`config.mk`:
```
export PLATFORM = asap7
export DESIGN_NAME = ahb_master_busreq
export DESIGN_NICKNAME = d
export VERILOG_FILES = /design/src/rtl/ahb_master_busreq.sv
export SDC_FILE = /design/constraint.sdc
export NUM_CORES = 1
export LEC_CHECK = 0
export BUFFER_PORTS_ARGS = -buffer_cell BUFx2_ASAP7_75t_R
export CAP_MARGIN = 20
export CORE_ASPECT_RATIO = 1.2
export CORE_MARGIN = 1
export CORE_UTILIZATION = 29
export CORNER = BC
export CTS_BUF_LIST = BUFx8_ASAP7_75t_R
export DETAILED_ROUTE_END_ITERATION = 8
export SETUP_SLACK_MARGIN = 10.0
export SYNTH_ARGS = -nofsm -noshare
export SYNTH_HDL_FRONTEND = slang
export SYNTH_SLANG_ARGS = --single-unit
export TNS_END_PERCENT = 30
```
`constraint.sdc`:
```
# times in ps, capacitances in fF
create_clock -name HCLK -period 225 [get_ports HCLK]
set_input_delay 22.5 -clock HCLK [delete_from_list [all_inputs] [get_ports HCLK]]
set_output_delay 22.5 -clock HCLK [all_outputs]
set_load 2 [all_outputs]
```
`src/rtl/ahb_master_busreq.sv`:
```
// AHB master bus-request engine: arbitrates for the bus, issues the beats of a client burst,
// and resumes the burst after a lost grant. A slave ERROR response ends the burst early.
module ahb_master_busreq #(
    parameter int unsigned LENW = 4
) (
    input  logic            HCLK,
    input  logic            HRESETn,
    input  logic            cmd_valid,
    output logic            cmd_ready,
    input  logic [LENW-1:0] cmd_len,
    input  logic            cmd_lock,
    output logic            HBUSREQ,
    output logic            HLOCK,
    input  logic            HGRANT,
    input  logic            HREADY,
    input  logic [1:0]      HRESP,
    output logic [1:0]      HTRANS,
    output logic            beat_issue,
    output logic [LENW-1:0] beat_num,
    output logic            beat_done,
    output logic            done,
    output logic            err
);

    typedef enum logic [1:0] {StIdle, StReq, StXfer, StLast} state_e;

    localparam logic [1:0] TransIdle   = 2'b00;
    localparam logic [1:0] TransNonseq = 2'b10;
    localparam logic [1:0] TransSeq    = 2'b11;
    localparam logic [1:0] RespOkay    = 2'b00;

    state_e          state_q, state_d;
    logic            owner_q, owner_d;
    logic            dphase_q, dphase_d;
    logic [LENW-1:0] len_q, len_d;
    logic            lock_q, lock_d;
    logic [LENW-1:0] issued_q, issued_d;
    logic            first_q, first_d;
    logic            err_sticky_q, err_sticky_d;
    logic            err_start;

    // First cycle of a two-cycle ERROR response on the beat in data phase.
    assign err_start = dphase_q & ~HREADY & (HRESP != RespOkay);
    assign owner_d   = HREADY ? HGRANT : owner_q;
    assign beat_done = dphase_q & HREADY & (HRESP == RespOkay);
    assign beat_num  = issued_q;

    always_comb begin
        state_d      = state_q;
        len_d        = len_q;
        lock_d       = lock_q;
        issued_d     = issued_q;
        first_d      = first_q;
        err_sticky_d = err_sticky_q;
        cmd_ready    = 1'b0;
        HBUSREQ      = 1'b0;
        HLOCK        = 1'b0;
        HTRANS       = TransIdle;
        done         = 1'b0;
        err          = 1'b0;

        if (err_start) begin
            err_sticky_d = 1'b1;
        end

        unique case (state_q)
            StIdle: begin
                cmd_ready = 1'b1;
                if (cmd_valid) begin
                    len_d    = cmd_len;
                    lock_d   = cmd_lock;
                    issued_d = '0;
                    first_d  = 1'b1;
                    state_d  = StReq;
                end
            end
            StReq: begin
                if (err_start) begin
                    state_d = StLast;
                end else begin
                    HBUSREQ = 1'b1;
                    HLOCK   = lock_q;
                    if (owner_q) begin
                        state_d = StXfer;
                    end
                end
            end
            StXfer: begin
                // ERROR wins over grant loss; the pending address phase is cancelled.
                if (err_start) begin
                    state_d = StLast;
                end else if (owner_q) begin
                    HTRANS = first_q ? TransNonseq : TransSeq;
                    if (HREADY && (issued_q == len_q)) begin
                        issued_d = issued_q + LENW'(1);
                        first_d  = 1'b0;
                        state_d  = StLast;
                    end else begin
                        HBUSREQ = 1'b1;
                        HLOCK   = lock_q;
                        if (HREADY) begin
                            issued_d = issued_q + LENW'(1);
                            first_d  = 1'b0;
                        end
                    end
                end else begin
                    HBUSREQ = 1'b1;
                    HLOCK   = lock_q;
                    first_d = 1'b1;
                    state_d = StReq;
                end
            end
            StLast: begin
                if (!dphase_q) begin
                    done         = 1'b1;
                    err          = err_sticky_q;
                    err_sticky_d = 1'b0;
                    state_d      = StIdle;
                end
            end
            default: state_d = StIdle;
        endcase

        beat_issue = (HTRANS != TransIdle) & HREADY;
        dphase_d   = HREADY ? beat_issue : dphase_q;
    end

    always_ff @(posedge HCLK or negedge HRESETn) begin
        if (!HRESETn) begin
            state_q      <= StIdle;
            owner_q      <= 1'b0;
            dphase_q     <= 1'b0;
            len_q        <= '0;
            lock_q       <= 1'b0;
            issued_q     <= '0;
            first_q      <= 1'b0;
            err_sticky_q <= 1'b0;
        end else begin
            state_q      <= state_d;
            owner_q      <= owner_d;
            dphase_q     <= dphase_d;
            len_q        <= len_d;
            lock_q       <= lock_d;
            issued_q     <= issued_d;
            first_q      <= first_d;
            err_sticky_q <= err_sticky_d;
        end
    end

endmodule

```
; Word level (Yosys, flattened, before mapping)
; Index checks and enable logic that the tools add are counted.
[word_totals]
word_cells = 79
regBits = 15
output_inout_bits = 13
inputBits = 12
[op_classes]
bitwise = 6
addsub = 1
mux = 42
n_eq_ne = 12
n_reduce_logical = 10
[op_table]
columns = cell, n
row1 = $mux 1, 22
row2 = $mux 2, 10
row3 = $mux 4, 5
row4 = $ne 2x2->1 const B, 4
row5 = $ne 4x4->1 const B, 2
row6 = $pmux 2 s4, 1
row7 = $pmux 4 s2, 1
row8 = $reduce_and 4->1, 2
row9 = $ne 3x3->1 const B, 2
row10 = $pmux 1 s2, 3
row11 = $reduce_bool 2->1, 3
row12 = $and 1x1->1, 5
row13 = $reduce_and 5->1, 1
row14 = $add 4x1->4 const B, 1
row15 = $eq 2x2->1 const B, 2
row16 = $eq 4x4->1, 1
row17 = $logic_not 2->1, 2
row18 = $eq 2x1->1 const B, 1
row19 = $reduce_and 2->1, 1
row20 = $logic_and 1x1->1, 1
row21 = $not 1->1, 1

; Depth between registers and ports, before layout
; Gate-level depths: netlist (run 1).
[depth]
depth_word = 7
depth_mapped = 5
ltp_nobuf = 5

; Least setup slack after synthesis (run 1)
; OpenSTA, ideal clock, no wires.
[synth_timing]
path_kind = register -> register
from = reg state_q[0]
to = reg issued_q[3], in the netlist beat_num[3]
path_slack_ps = 52.1
synth_period_minus_slack_ps = 172.9
t_required_ps = 209.7
arrival_time_ps = 157.6
stages_incl_launch_ff = 6
cell_sequence = DFFASRHQNx1 INVx2 OR4x1 OR4x1 OR2x2 OAI21x1
[synth_via]
elab_chain_cells = 3
[synth_lines]
columns = item, line_no
row1 = "start, declared", 32  ; state_e state_q, state_d;
row2 = "start signal, assigned", 130  ; state_q <= StIdle;
row3 = "start signal, assigned", 139  ; state_q <= state_d;
row4 = $eq 2x2->1 or $logic_not 2->1 (tied branches), 66  ; unique case (state_q)
row5 = $ne 3x3->1 (no line) (tied with other cells), -
row6 = $reduce_and 5->1 (no line), -
row7 = "end signal, assigned", 144  ; issued_q <= issued_d;
row8 = "end, declared", 37  ; logic [LENW-1:0] issued_q, issued_d;
; Several ways; a longest one is shown, not always the timed one.
; A chain may end at the register's enable or synchronous reset.

; Final worst setup path (run 1)
[layout_timing]
from = reg issued_q[0], in the netlist beat_num[0]
to = out HBUSREQ
[layout_via]
elab_chain_cells = 6
[layout_lines]
columns = item, line_no
row1 = $eq 4x4->1, 94  ; if (HREADY && (issued_q == len_q)) begin
row2 = $logic_and 1x1->1, 94
row3 = $mux 1, 94
row4 = $mux 1, 92  ; end else if (owner_q) begin
row5 = $mux 1, 90  ; if (err_start) begin
row6 = $pmux 1 s2, 66
row7 = "end, declared", 12  ; output logic HBUSREQ,
; No other way between the ends.

==> metrics.md, run 1 <==
| Metric | Value |
|---|---|
| Outcome | completed |
| Layout cell share with drive strength beyond 1 | 0.3913 |
| Tmin final | 209.5 ps |
| Critical path startpoint | beat_num[0] |
| Ys async rst share | 1.000 |
| Clock power share | 0.184 |
| Sw Share | 0.3610 |
| Synth warn | 1 |
| Clock Latency Late Sink | 33 ps |
| CTS tree | built |
| Post-synth cell types | 23 |
| Worst Tran Pin Value | 49.69 ps |
| Kind of critical path | flip-flop to output port |
| Worst r2r src | state_q[0] |
| Class of the worst hold path | primary input to flip-flop |
| Total Nets Final | 151 |
| Vias in the first global route | 901 |
| DRT Pass-1 Iters | 2 |
| Antenna cells | 0 |
| Critical Path Source Type | flip-flop |
| Critical-path cell list | XNOR2x2, AND3x1, AND3x1, OAI21x1, AND2x2, BUFx3 |
| Top cell type's share of synthesized area | 0.4483 |
| DR top layer | M5 |
| #FFs+latches synth | 15 |
| Placed cells | 182 |
| Via density | 4.942 |
| Critical path's slowest cell | DFFASRHQNx1 |
| Synth area leaders | DFFASRHQNx1 45%, AND3x1 6.9%, XNOR2x2 5.1%, AND2x2 4.8%, AO21x1 4.8% |
| Multi-input logic area | 6.080 sq um |
| Root buffer cell | BUFx8 |
| Synth top cells by count | 15 x DFFASRHQNx1, 14 x INVx1, 10 x AND3x1, 7 x AND2x2, 7 x AO21x1 |
| Core ar. | 42.08 sq um |
| Synth area leader | DFFASRHQNx1 |
| Die area | 74.29 sq um |
| Combinational share of power | 0.483 |
| Post-Syn Instances | 93 |
| Crit. End Element | output port |
| Clock Skews | 1.325 ps |
| Count leader, synth | DFFASRHQNx1 |
| Worst Path Arrival | 187 ps |
| RSZ-0062 raised after global routing | yes |
| Finished Cell Area | 17.47 sq um |
| Rel. slew slack | 0.8447 |
| Fill cell count | 228 |
| Ports | 25 |
| Max Clk Rate | 4774 MHz |
| DR WL M3 | 122 um |
| Area Growth Syn to Fin | 37.70% |
| Non-Filler Instances | 190 |
| Wire length on M2 | 93 um |
| Overall routing resource usage | 0.04249 |
| Pin count of the biggest net entering global routing | 16 |
| Lkg Pwr | 8.865 nW |
| Final wirelength | 246 um |
| Final period util | 0.9310 |
| First-pass GRT wire length | 407 um |
| Hold wc startpoint | cmd_len[2] |
| Required @ worst endpoint | 203 ps |
| Number of DRC markers in iteration 0 | 11 |
| Ys flop type | DFFASRHQNx1 |
| Kind of cell adding the most delay to the critical path | simple AND/OR/NAND/NOR gates |
| Htree depth | 1 |
| Pwr/cell area | 32380 nW/um^2 |
| Utilization after layout | 0.4151 |
| Max stage delay on crit path | 50 ps |
| Die W | 8.037 um |
| WL M4 | 22 um |
| WP buf/inv | 1 |
| Max clock buf depth | 2 |
| Setup TNS | 0 ps |
| Remaining global-route overflow | 0 |
| Mapped Area | 12.69 sq um |
| Total CTS buffers | 3 |
| Worst-path clk slew | 11 ps |
| FP Rows | 26 |
| Flop pwr share | 0.333 |
| Seq/Total Area, Yosys | 0.4483 |
| Final ANT Viol Nets | 0 |
| Final GP Congestion | 0.4827 |
| Max VDD drop | 0.006199 V |
| DP HPWL | 194.5 um |
| # port buffers | 24 |
| Via count | 939 |
| Placed inst area | 16.50 sq um |
| Syn Area/Cell | 0.1364 sq um |
| Internal power | 0.3614 mW |
| Starting Density | 0.3015 |
| DRC viols | 0 |
| Net Sw Power | 0.2041 mW |
| Max Slew Vio Count | 0 |
| Final Hold Fails | 0 |
| CP max FO | 4 |
| Routed WL per cell | 1.295 um |
| CP dominant cell by count | AND3x1 |
| Die Span Y | 9.244 um |
| Register area | 5.686 sq um |
| # setup viols final | 0 |
| Pwr Total | 0.5655 mW |
| Clock Sinks | 15 |
| Max-Cap Viols | 0 |
-- layout by cell type, fill, tap and decap left out, drive strengths merged, types with 2 or more instances in the layout --
cell,count
OR4,3
NOR2,6
NAND2,5
OR3,2
AOI21,3
BUF,32
OR2,3
AND3,11
AO21,7
TIEHI,15
INV,17
OAI21,2
XNOR2,5
DFFASRHQN,15
AND2,8
-- worst register-to-register path, stage delays in order (launching register included) --
cell and delay [ps]:
DFFASRHQNx1 58, INVx2 14, OR4x1 38, OR4x1 36, OR2x2 21, OAI21x1 6
-- state kept, by name, summed over array words and instances, names as in the netlist --
name,cells
err_sticky_q,1
dphase_q,1
beat_num,4
lock_q,1
len_q,4
state_q,2
first_q,1
owner_q,1
-- power by group through the flow --
stage	registers [mW]	logic, mW	clock network [mW]
final	0.188	0.273	0.104
after global placement	0.193	0.257	0
after floorplan	0.189	0.211	0
after detailed placement	0.194	0.258	0
after CTS	0.189	0.268	0.105
after global routing	0.192	0.287	0.106
-- final timing paths --
check                                    end  slack [ps]  cells after the start
worst max-delay path                 HBUSREQ          16                      6
worst min-delay path                len_q[2]           1                      2
worst max register to register   beat_num[3]          40                      5
worst min register to register  err_sticky_q          40                      1
max in group asynchronous           len_q[3]         210                      2
min in group asynchronous         state_q[1]           6                      2
-- per-layer routing --
| metal | up-vias | track usage |
|---|---|---|
| M7 | - | 0 |
| M6 | 0 | 0 |
| M1 | 374 | - |
| M2 | 507 | 0.08787 |
| M4 | 10 | 0.02678 |
| M5 | 0 | 0.01033 |
| M3 | 48 | 0.08312 |
-- repair_timing --
item	4_1_cts	5_1_grt
setup endpoints to repair	1	2
resized for setup	0	1
hold buffers	1	0
gates cloned	0	0
setup buffers	1	2
hold endpoints to repair	15	0
pin swaps	0	3
-- cell type report --
| type | count | share of cell area |
|---|---|---|
| Inverter | 16 | 0.04174 |
| Sequential cell | 15 | 0.3255 |
| Multi-Input combinational cell | 59 | 0.3481 |
| Clock buffer | 3 | 0.03005 |
| Tap cell | 52 | 0.08681 |
| Timing Repair Buffer | 29 | 0.1252 |
| Clock inverter | 1 | 0.005008 |
| Tie cell | 15 | 0.03756 |
-- per-stage QoR --
| step | worst slack, ps | hold slack (ps) |
|---|---|---|
| 5_1_grt | 9.274 | 1.048 |
| 4_1_cts | 12.15 | 1.337 |
| 2_1_floorplan | 52.09 | 5.597 |
| 6_report | 15.52 | 1.433 |
| 3_3_place_gp | 43.53 | 28.33 |
| 3_5_place_dp | 41.04 | 28.85 |
-- logic make-up (layout without fill, tap and decap cells) --
kind of cell | count (synthesis) | in the layout | synth area share
compound gates | 16 | 16 | 0.1437
xor+xnor | 5 | 5 | 0.06437
other cells | 1 | 15 | 0.003448
flops | 15 | 15 | 0.4483
simple gates | 38 | 38 | 0.2713
buf+inv | 18 | 49 | 0.06897
No activity file was read; power rests on OpenSTA's default activity.
==> run 2, diff against run 1 <==
==> constraint.sdc (replaced) <==
# times in ps, capacitances in fF
create_clock -name HCLK -period 225 [get_ports HCLK]
set_input_delay 33.75 -clock HCLK [delete_from_list [all_inputs] [get_ports HCLK]]
set_output_delay 33.75 -clock HCLK [all_outputs]
set_load 2 [all_outputs]
==> metrics.md, run 2 (synthesized netlist as in run 1, its figures left out) <==
| Metric | Value |
|---|---|
| Layout cell share with drive strength beyond 1 | 0.4167 |
| Post-CTS Resized | 0 |
| Number of DRC markers in iteration 0 | 6 |
| Htree depth | 1 |
| Final ANT Viol Nets | 0 |
| Postcts setup bufs | 7 |
| Worst-path clk slew | 10 ps |
| Lkg Pwr | 9.352 nW |
| R2R Path End | beat_num[3] |
| Die area | 74.29 sq um |
| Worst Path Arrival | 181 ps |
| Final wirelength | 246 um |
| CP max FO | 2 |
| RSZ-0062 raised after global routing | yes |
| Reg2Reg Depth | 5 |
| # hold bufs at CTS | 0 |
| Max VDD drop | 0.005199 V |
| Most common cell after layout, fill and taps aside | BUFx2 |
| Root buffer cell | BUFx8 |
| Most frequent cells in the layout | 24 x BUFx2, 15 x DFFASRHQNx1, 15 x TIEHIx1, 14 x INVx1, 11 x BUFx3 |
| Post-Place Setup Slack | 35.87 ps |
| Worst Tran Pin Value | 49.53 ps |
| Kind of critical path | flip-flop to output port |
| DP HPWL | 198.2 um |
| Fin worst setup slack | 9.888 ps |
| Rel. slew slack | 0.8452 |
| Tmin final | 215.1 ps |
| Critical Path Source Type | flip-flop |
| Starting Density | 0.3015 |
| Ports | 25 |
| Clock Sinks | 15 |
| Vias in the first global route | 988 |
| Clock Skews | 1.077 ps |
| DRC viols | 0 |
| Max clock buf depth | 2 |
| Max Clk Rate | 4649 MHz |
| Final Hold Fails | 0 |
| Outcome | completed |
| Clock Latency Late Sink | 33 ps |
| # setup viols final | 0 |
| Pwr/cell area | 32550 nW/um^2 |
| Reg2reg setup slack | 41 ps |
| Crit. End Element | output port |
| Via density | 4.791 |
| Total Nets Final | 157 |
| # port buffers | 24 |
| CTS tree | built |
| FP Rows | 26 |
| DRT Pass-1 Iters | 2 |
| Pin count of the biggest net entering global routing | 16 |
| Final GP Congestion | 0.4818 |
| Overall routing resource usage | 0.04318 |
| Antenna cells | 0 |
| Total CTS buffers | 3 |
| Class of the worst hold path | primary input to async pin |
| Via count | 939 |
| Remaining global-route overflow | 0 |
| Required @ worst endpoint | 191 ps |
| Die Span Y | 9.244 um |
| Max Slew Vio Count | 0 |
| Setup TNS | 0 ps |
| Final period util | 0.9561 |
| Critical path startpoint | len_q[3] |
| First-pass GRT wire length | 413 um |
| Worst r2r src | state_q[0] |
| Routed WL per cell | 1.255 um |
| Die W | 8.037 um |
| Max-Cap Viols | 0 |
| Core ar. | 42.08 sq um |
| Area Growth Syn to Fin | 41.61% |
run 2: cell types whose count changed in the layout (fill, tap and decap cells not counted):
cell	change
INVx4	-1
BUFx3	+6
INVx2	+1
run 2: worst max-delay path, stage by stage (launching register included):
cell and delay (ps):
DFFASRHQNx1 44, XNOR2x2 24, AND3x1 20, AND3x1 20
OAI21x1 9, AND2x2 16, BUFx2 15
run 2: cell type report:
cell class                      count  area [sq um]
Timing Repair Buffer               35         2.712
Tap cell                           52         1.516
Clock inverter                      1       0.05832
Multi-Input combinational cell     59         6.080
Fill cell                         237         24.12
Tie cell                           15        0.6561
Inverter                           16        0.7290
Clock buffer                        3        0.5249
Sequential cell                    15         5.686
run 2: where the power goes:
part           leakage [nW]  internal, mW  switching [mW]
clock                 0.489        0.0617          0.0363
sequential             1.67         0.147          0.0368
combinational          7.19         0.172           0.131
total                  9.35         0.380           0.204
run 2: how the worst max path moves through the flow:
stage	end	cells past startpoint	slack [ps]
3_3_place_gp	HBUSREQ	6	37
4_1_cts	HBUSREQ	6	11
3_5_place_dp	HBUSREQ	6	36
2_1_floorplan	beat_num[3]	5	52
6_report	HBUSREQ	6	10
5_1_grt	HBUSREQ	6	6
run 2: metrics by stage:
step / std cells / power (mW) / hold slack, ps / utilization / cell area (sq um)
after floorplan: 107 / 0.3992 / 16.85 / - / 13.30
after global placement: 182 / 0.4495 / 39.61 / 0.3922 / 16.50
after detailed placement: 182 / 0.4529 / 39.80 / 0.3922 / 16.50
after CTS: 193 / 0.5763 / 6.319 / 0.4207 / 17.70
after global routing: 196 / 0.6065 / 6.019 / 0.4269 / 17.96
final: 196 / 0.5847 / 6.085 / 0.4269 / 17.96
run 2: routing by layer:
layer,wire [um],GRT usage,up-vias,part of all wire
M1,-,-,386,-
M2,98,0.08704,502,0.40
M3,114,0.08567,38,0.46
M4,20,0.01749,13,0.081
M5,12,0.02180,0,0.049
M6,0,0,0,0
M7,0,0,-,0
==> run 3, diff against run 2 <==
--- a/config.mk
+++ b/config.mk
@@ -9,10 +9,13 @@
 export CAP_MARGIN = 20
 export CORE_ASPECT_RATIO = 1.2
 export CORE_MARGIN = 1
-export CORE_UTILIZATION = 29
+export CORE_UTILIZATION = 55
 export CORNER = BC
 export CTS_BUF_LIST = BUFx8_ASAP7_75t_R
+export CTS_CLUSTER_SIZE = 8
 export DETAILED_ROUTE_END_ITERATION = 8
+export GPL_TIMING_DRIVEN = 0
+export PLACE_DENSITY = 0.83
 export SETUP_SLACK_MARGIN = 10.0
 export SYNTH_ARGS = -nofsm -noshare
 export SYNTH_HDL_FRONTEND = slang
==> metrics.md, run 3 (synthesized netlist as in run 1, its figures left out) <==
| Metric | Value |
|---|---|
| Outcome | completed |
| Final ANT Viol Nets | 0 |
| DR WL M3 | 130 um |
| Final period util | 0.9662 |
| Pwr Total | 0.5748 mW |
| Fill cell count | 118 |
| Final wirelength | 240 um |
| CP dominant cell by count | AND3x1 |
| Critical Path Source Type | flip-flop |
| Die area | 46.34 sq um |
| Via count | 957 |
| Final GP Congestion | 0.4855 |
| Overall routing resource usage | 0.06850 |
| Htree depth | 1 |
| Clock Latency Late Sink | 33 ps |
| Placed inst area | 16.15 sq um |
| Lkg Pwr | 9.105 nW |
| DP HPWL | 188.7 um |
| Max Clk Rate | 4600 MHz |
| RSZ-0062 raised after global routing | yes |
| Max stage delay on crit path | 48 ps |
| Worst Path Arrival | 184 ps |
| Fin worst setup slack | 7.609 ps |
| FP Rows | 19 |
| Worst-path clk slew | 10 ps |
| Critical path's slowest cell | DFFASRHQNx1 |
| Number of DRC markers in iteration 0 | 15 |
| Max-Cap Viols | 0 |
| CP max FO | 2 |
| Required @ worst endpoint | 191 ps |
| Kind of critical path | flip-flop to output port |
| First-pass GRT wire length | 396 um |
| Most frequent cells in the layout | 25 x BUFx2, 15 x INVx1, 15 x DFFASRHQNx1, 15 x TIEHIx1, 10 x AND3x1 |
| Utilization after layout | 0.7829 |
| Pwr/cell area | 33130 nW/um^2 |
| Vias in the first global route | 942 |
| Most common cell after layout, fill and taps aside | BUFx2 |
| Wire length on M2 | 81 um |
| Register area | 5.686 sq um |
| Core ar. | 22.16 sq um |
| Setup TNS | 0 ps |
| Reg2Reg Depth | 5 |
| Total CTS buffers | 3 |
| Antenna cells | 0 |
| Class of the worst hold path | primary input to async pin |
| Clock Skews | 1.009 ps |
| Die Span Y | 7.260 um |
| Tmin final | 217.4 ps |
| Routed WL per cell | 1.333 um |
| # setup viols final | 0 |
| Multi-input logic area | 6.080 sq um |
| Max Slew Vio Count | 0 |
| Finished Cell Area | 17.35 sq um |
| Remaining global-route overflow | 0 |
| Clock Sinks | 15 |
| R2R Path End | beat_num[3] |
| Via density | 5.317 |
| Max clock buf depth | 2 |
| Ports | 25 |
| Layout cell share with drive strength beyond 1 | 0.4014 |
| WL M4 | 14 um |
| Starting Density | 0.5724 |
| Die W | 6.383 um |
| # port buffers | 24 |
| Final Hold Fails | 0 |
| Worst Tran Pin Value | 51.52 ps |
| Critical-path cell list | XNOR2x2, AND3x1, AND3x1, OAI21x1, AND2x2, BUFx3 |
| CTS tree | built |
| Pin count of the biggest net entering global routing | 16 |
| DRC viols | 0 |
| Root buffer cell | BUFx8 |
| DRT Pass-1 Iters | 2 |
| Max VDD drop | 0.01311 V |
| Area Growth Syn to Fin | 36.78% |
| Crit. End Element | output port |
| Worst r2r src | state_q[0] |
| Total Nets Final | 155 |
| Rel. slew slack | 0.8390 |
| Reg2reg setup slack | 40 ps |
| Post-Place Setup Slack | 34.70 ps |
==> run 3: report_power, final <==
part | total [mW] | switching (mW) | internal, mW | leakage (nW)
clock | 0.0954 | 0.0341 | 0.0613 | 0.473
combinational | 0.294 | 0.129 | 0.165 | 6.96
sequential | 0.185 | 0.0384 | 0.147 | 1.67
==> run 3: layer usage <==
metal | share of wire | vias to the layer above | track usage
M7 | 0 | - | 0
M6 | 0 | 0 | 0
M5 | 0.054 | 0 | 0.03905
M4 | 0.058 | 16 | 0.01878
M3 | 0.54 | 47 | 0.1522
M2 | 0.34 | 511 | 0.1254
M1 | - | 383 | -
==> run 3: how the worst max path moves through the flow <==
| stage | from | to | slack (ps) | cells past startpoint |
|---|---|---|---|---|
| global route | beat_num[0] | HBUSREQ | 4 | 6 |
| floorplan | state_q[0] | beat_num[3] | 52 | 5 |
| detailed placement | beat_num[1] | HBUSREQ | 35 | 6 |
| finish | beat_num[0] | HBUSREQ | 8 | 6 |
| CTS | beat_num[0] | HBUSREQ | 10 | 6 |
| global placement | beat_num[1] | HBUSREQ | 35 | 6 |
==> run 3: cell type report <==
cell class | instances | area share
plain buffers | 2 | 0.008403
clock buffers | 3 | 0.03025
clock inverters | 1 | 0.002521
inverters | 16 | 0.04202
multi-input cells | 59 | 0.3504
flip-flops and latches | 15 | 0.3277
well taps | 38 | 0.06387
tie cells | 15 | 0.03782
repair buffers | 31 | 0.1370
==> run 3: per-stage QoR <==
stage,hold slack (ps),std cells
final,5.079,180
after global routing,5.783,180
after CTS,6.816,180
after detailed placement,39.42,169
after global placement,39.02,169
after floorplan,16.85,107
==> run 3: worst max-delay path, delay by kind of cell, from the launching register on <==
kind | cells | cell delay [ps]
AND/OR/NAND/NOR | 3 | 56
flip-flops | 1 | 48
XOR/XNOR | 1 | 24
buffers and inverters | 1 | 13
AO/OA/AOI/OAI | 1 | 9
==> run 3: repair_timing <==
action / 4_1_cts / 5_1_grt
setup buffers: 7 / 0
hold buffers: 0 / 0
setup endpoints to repair: 2 / 3
gates resized for setup: 1 / 0
pin swaps: 3 / 1
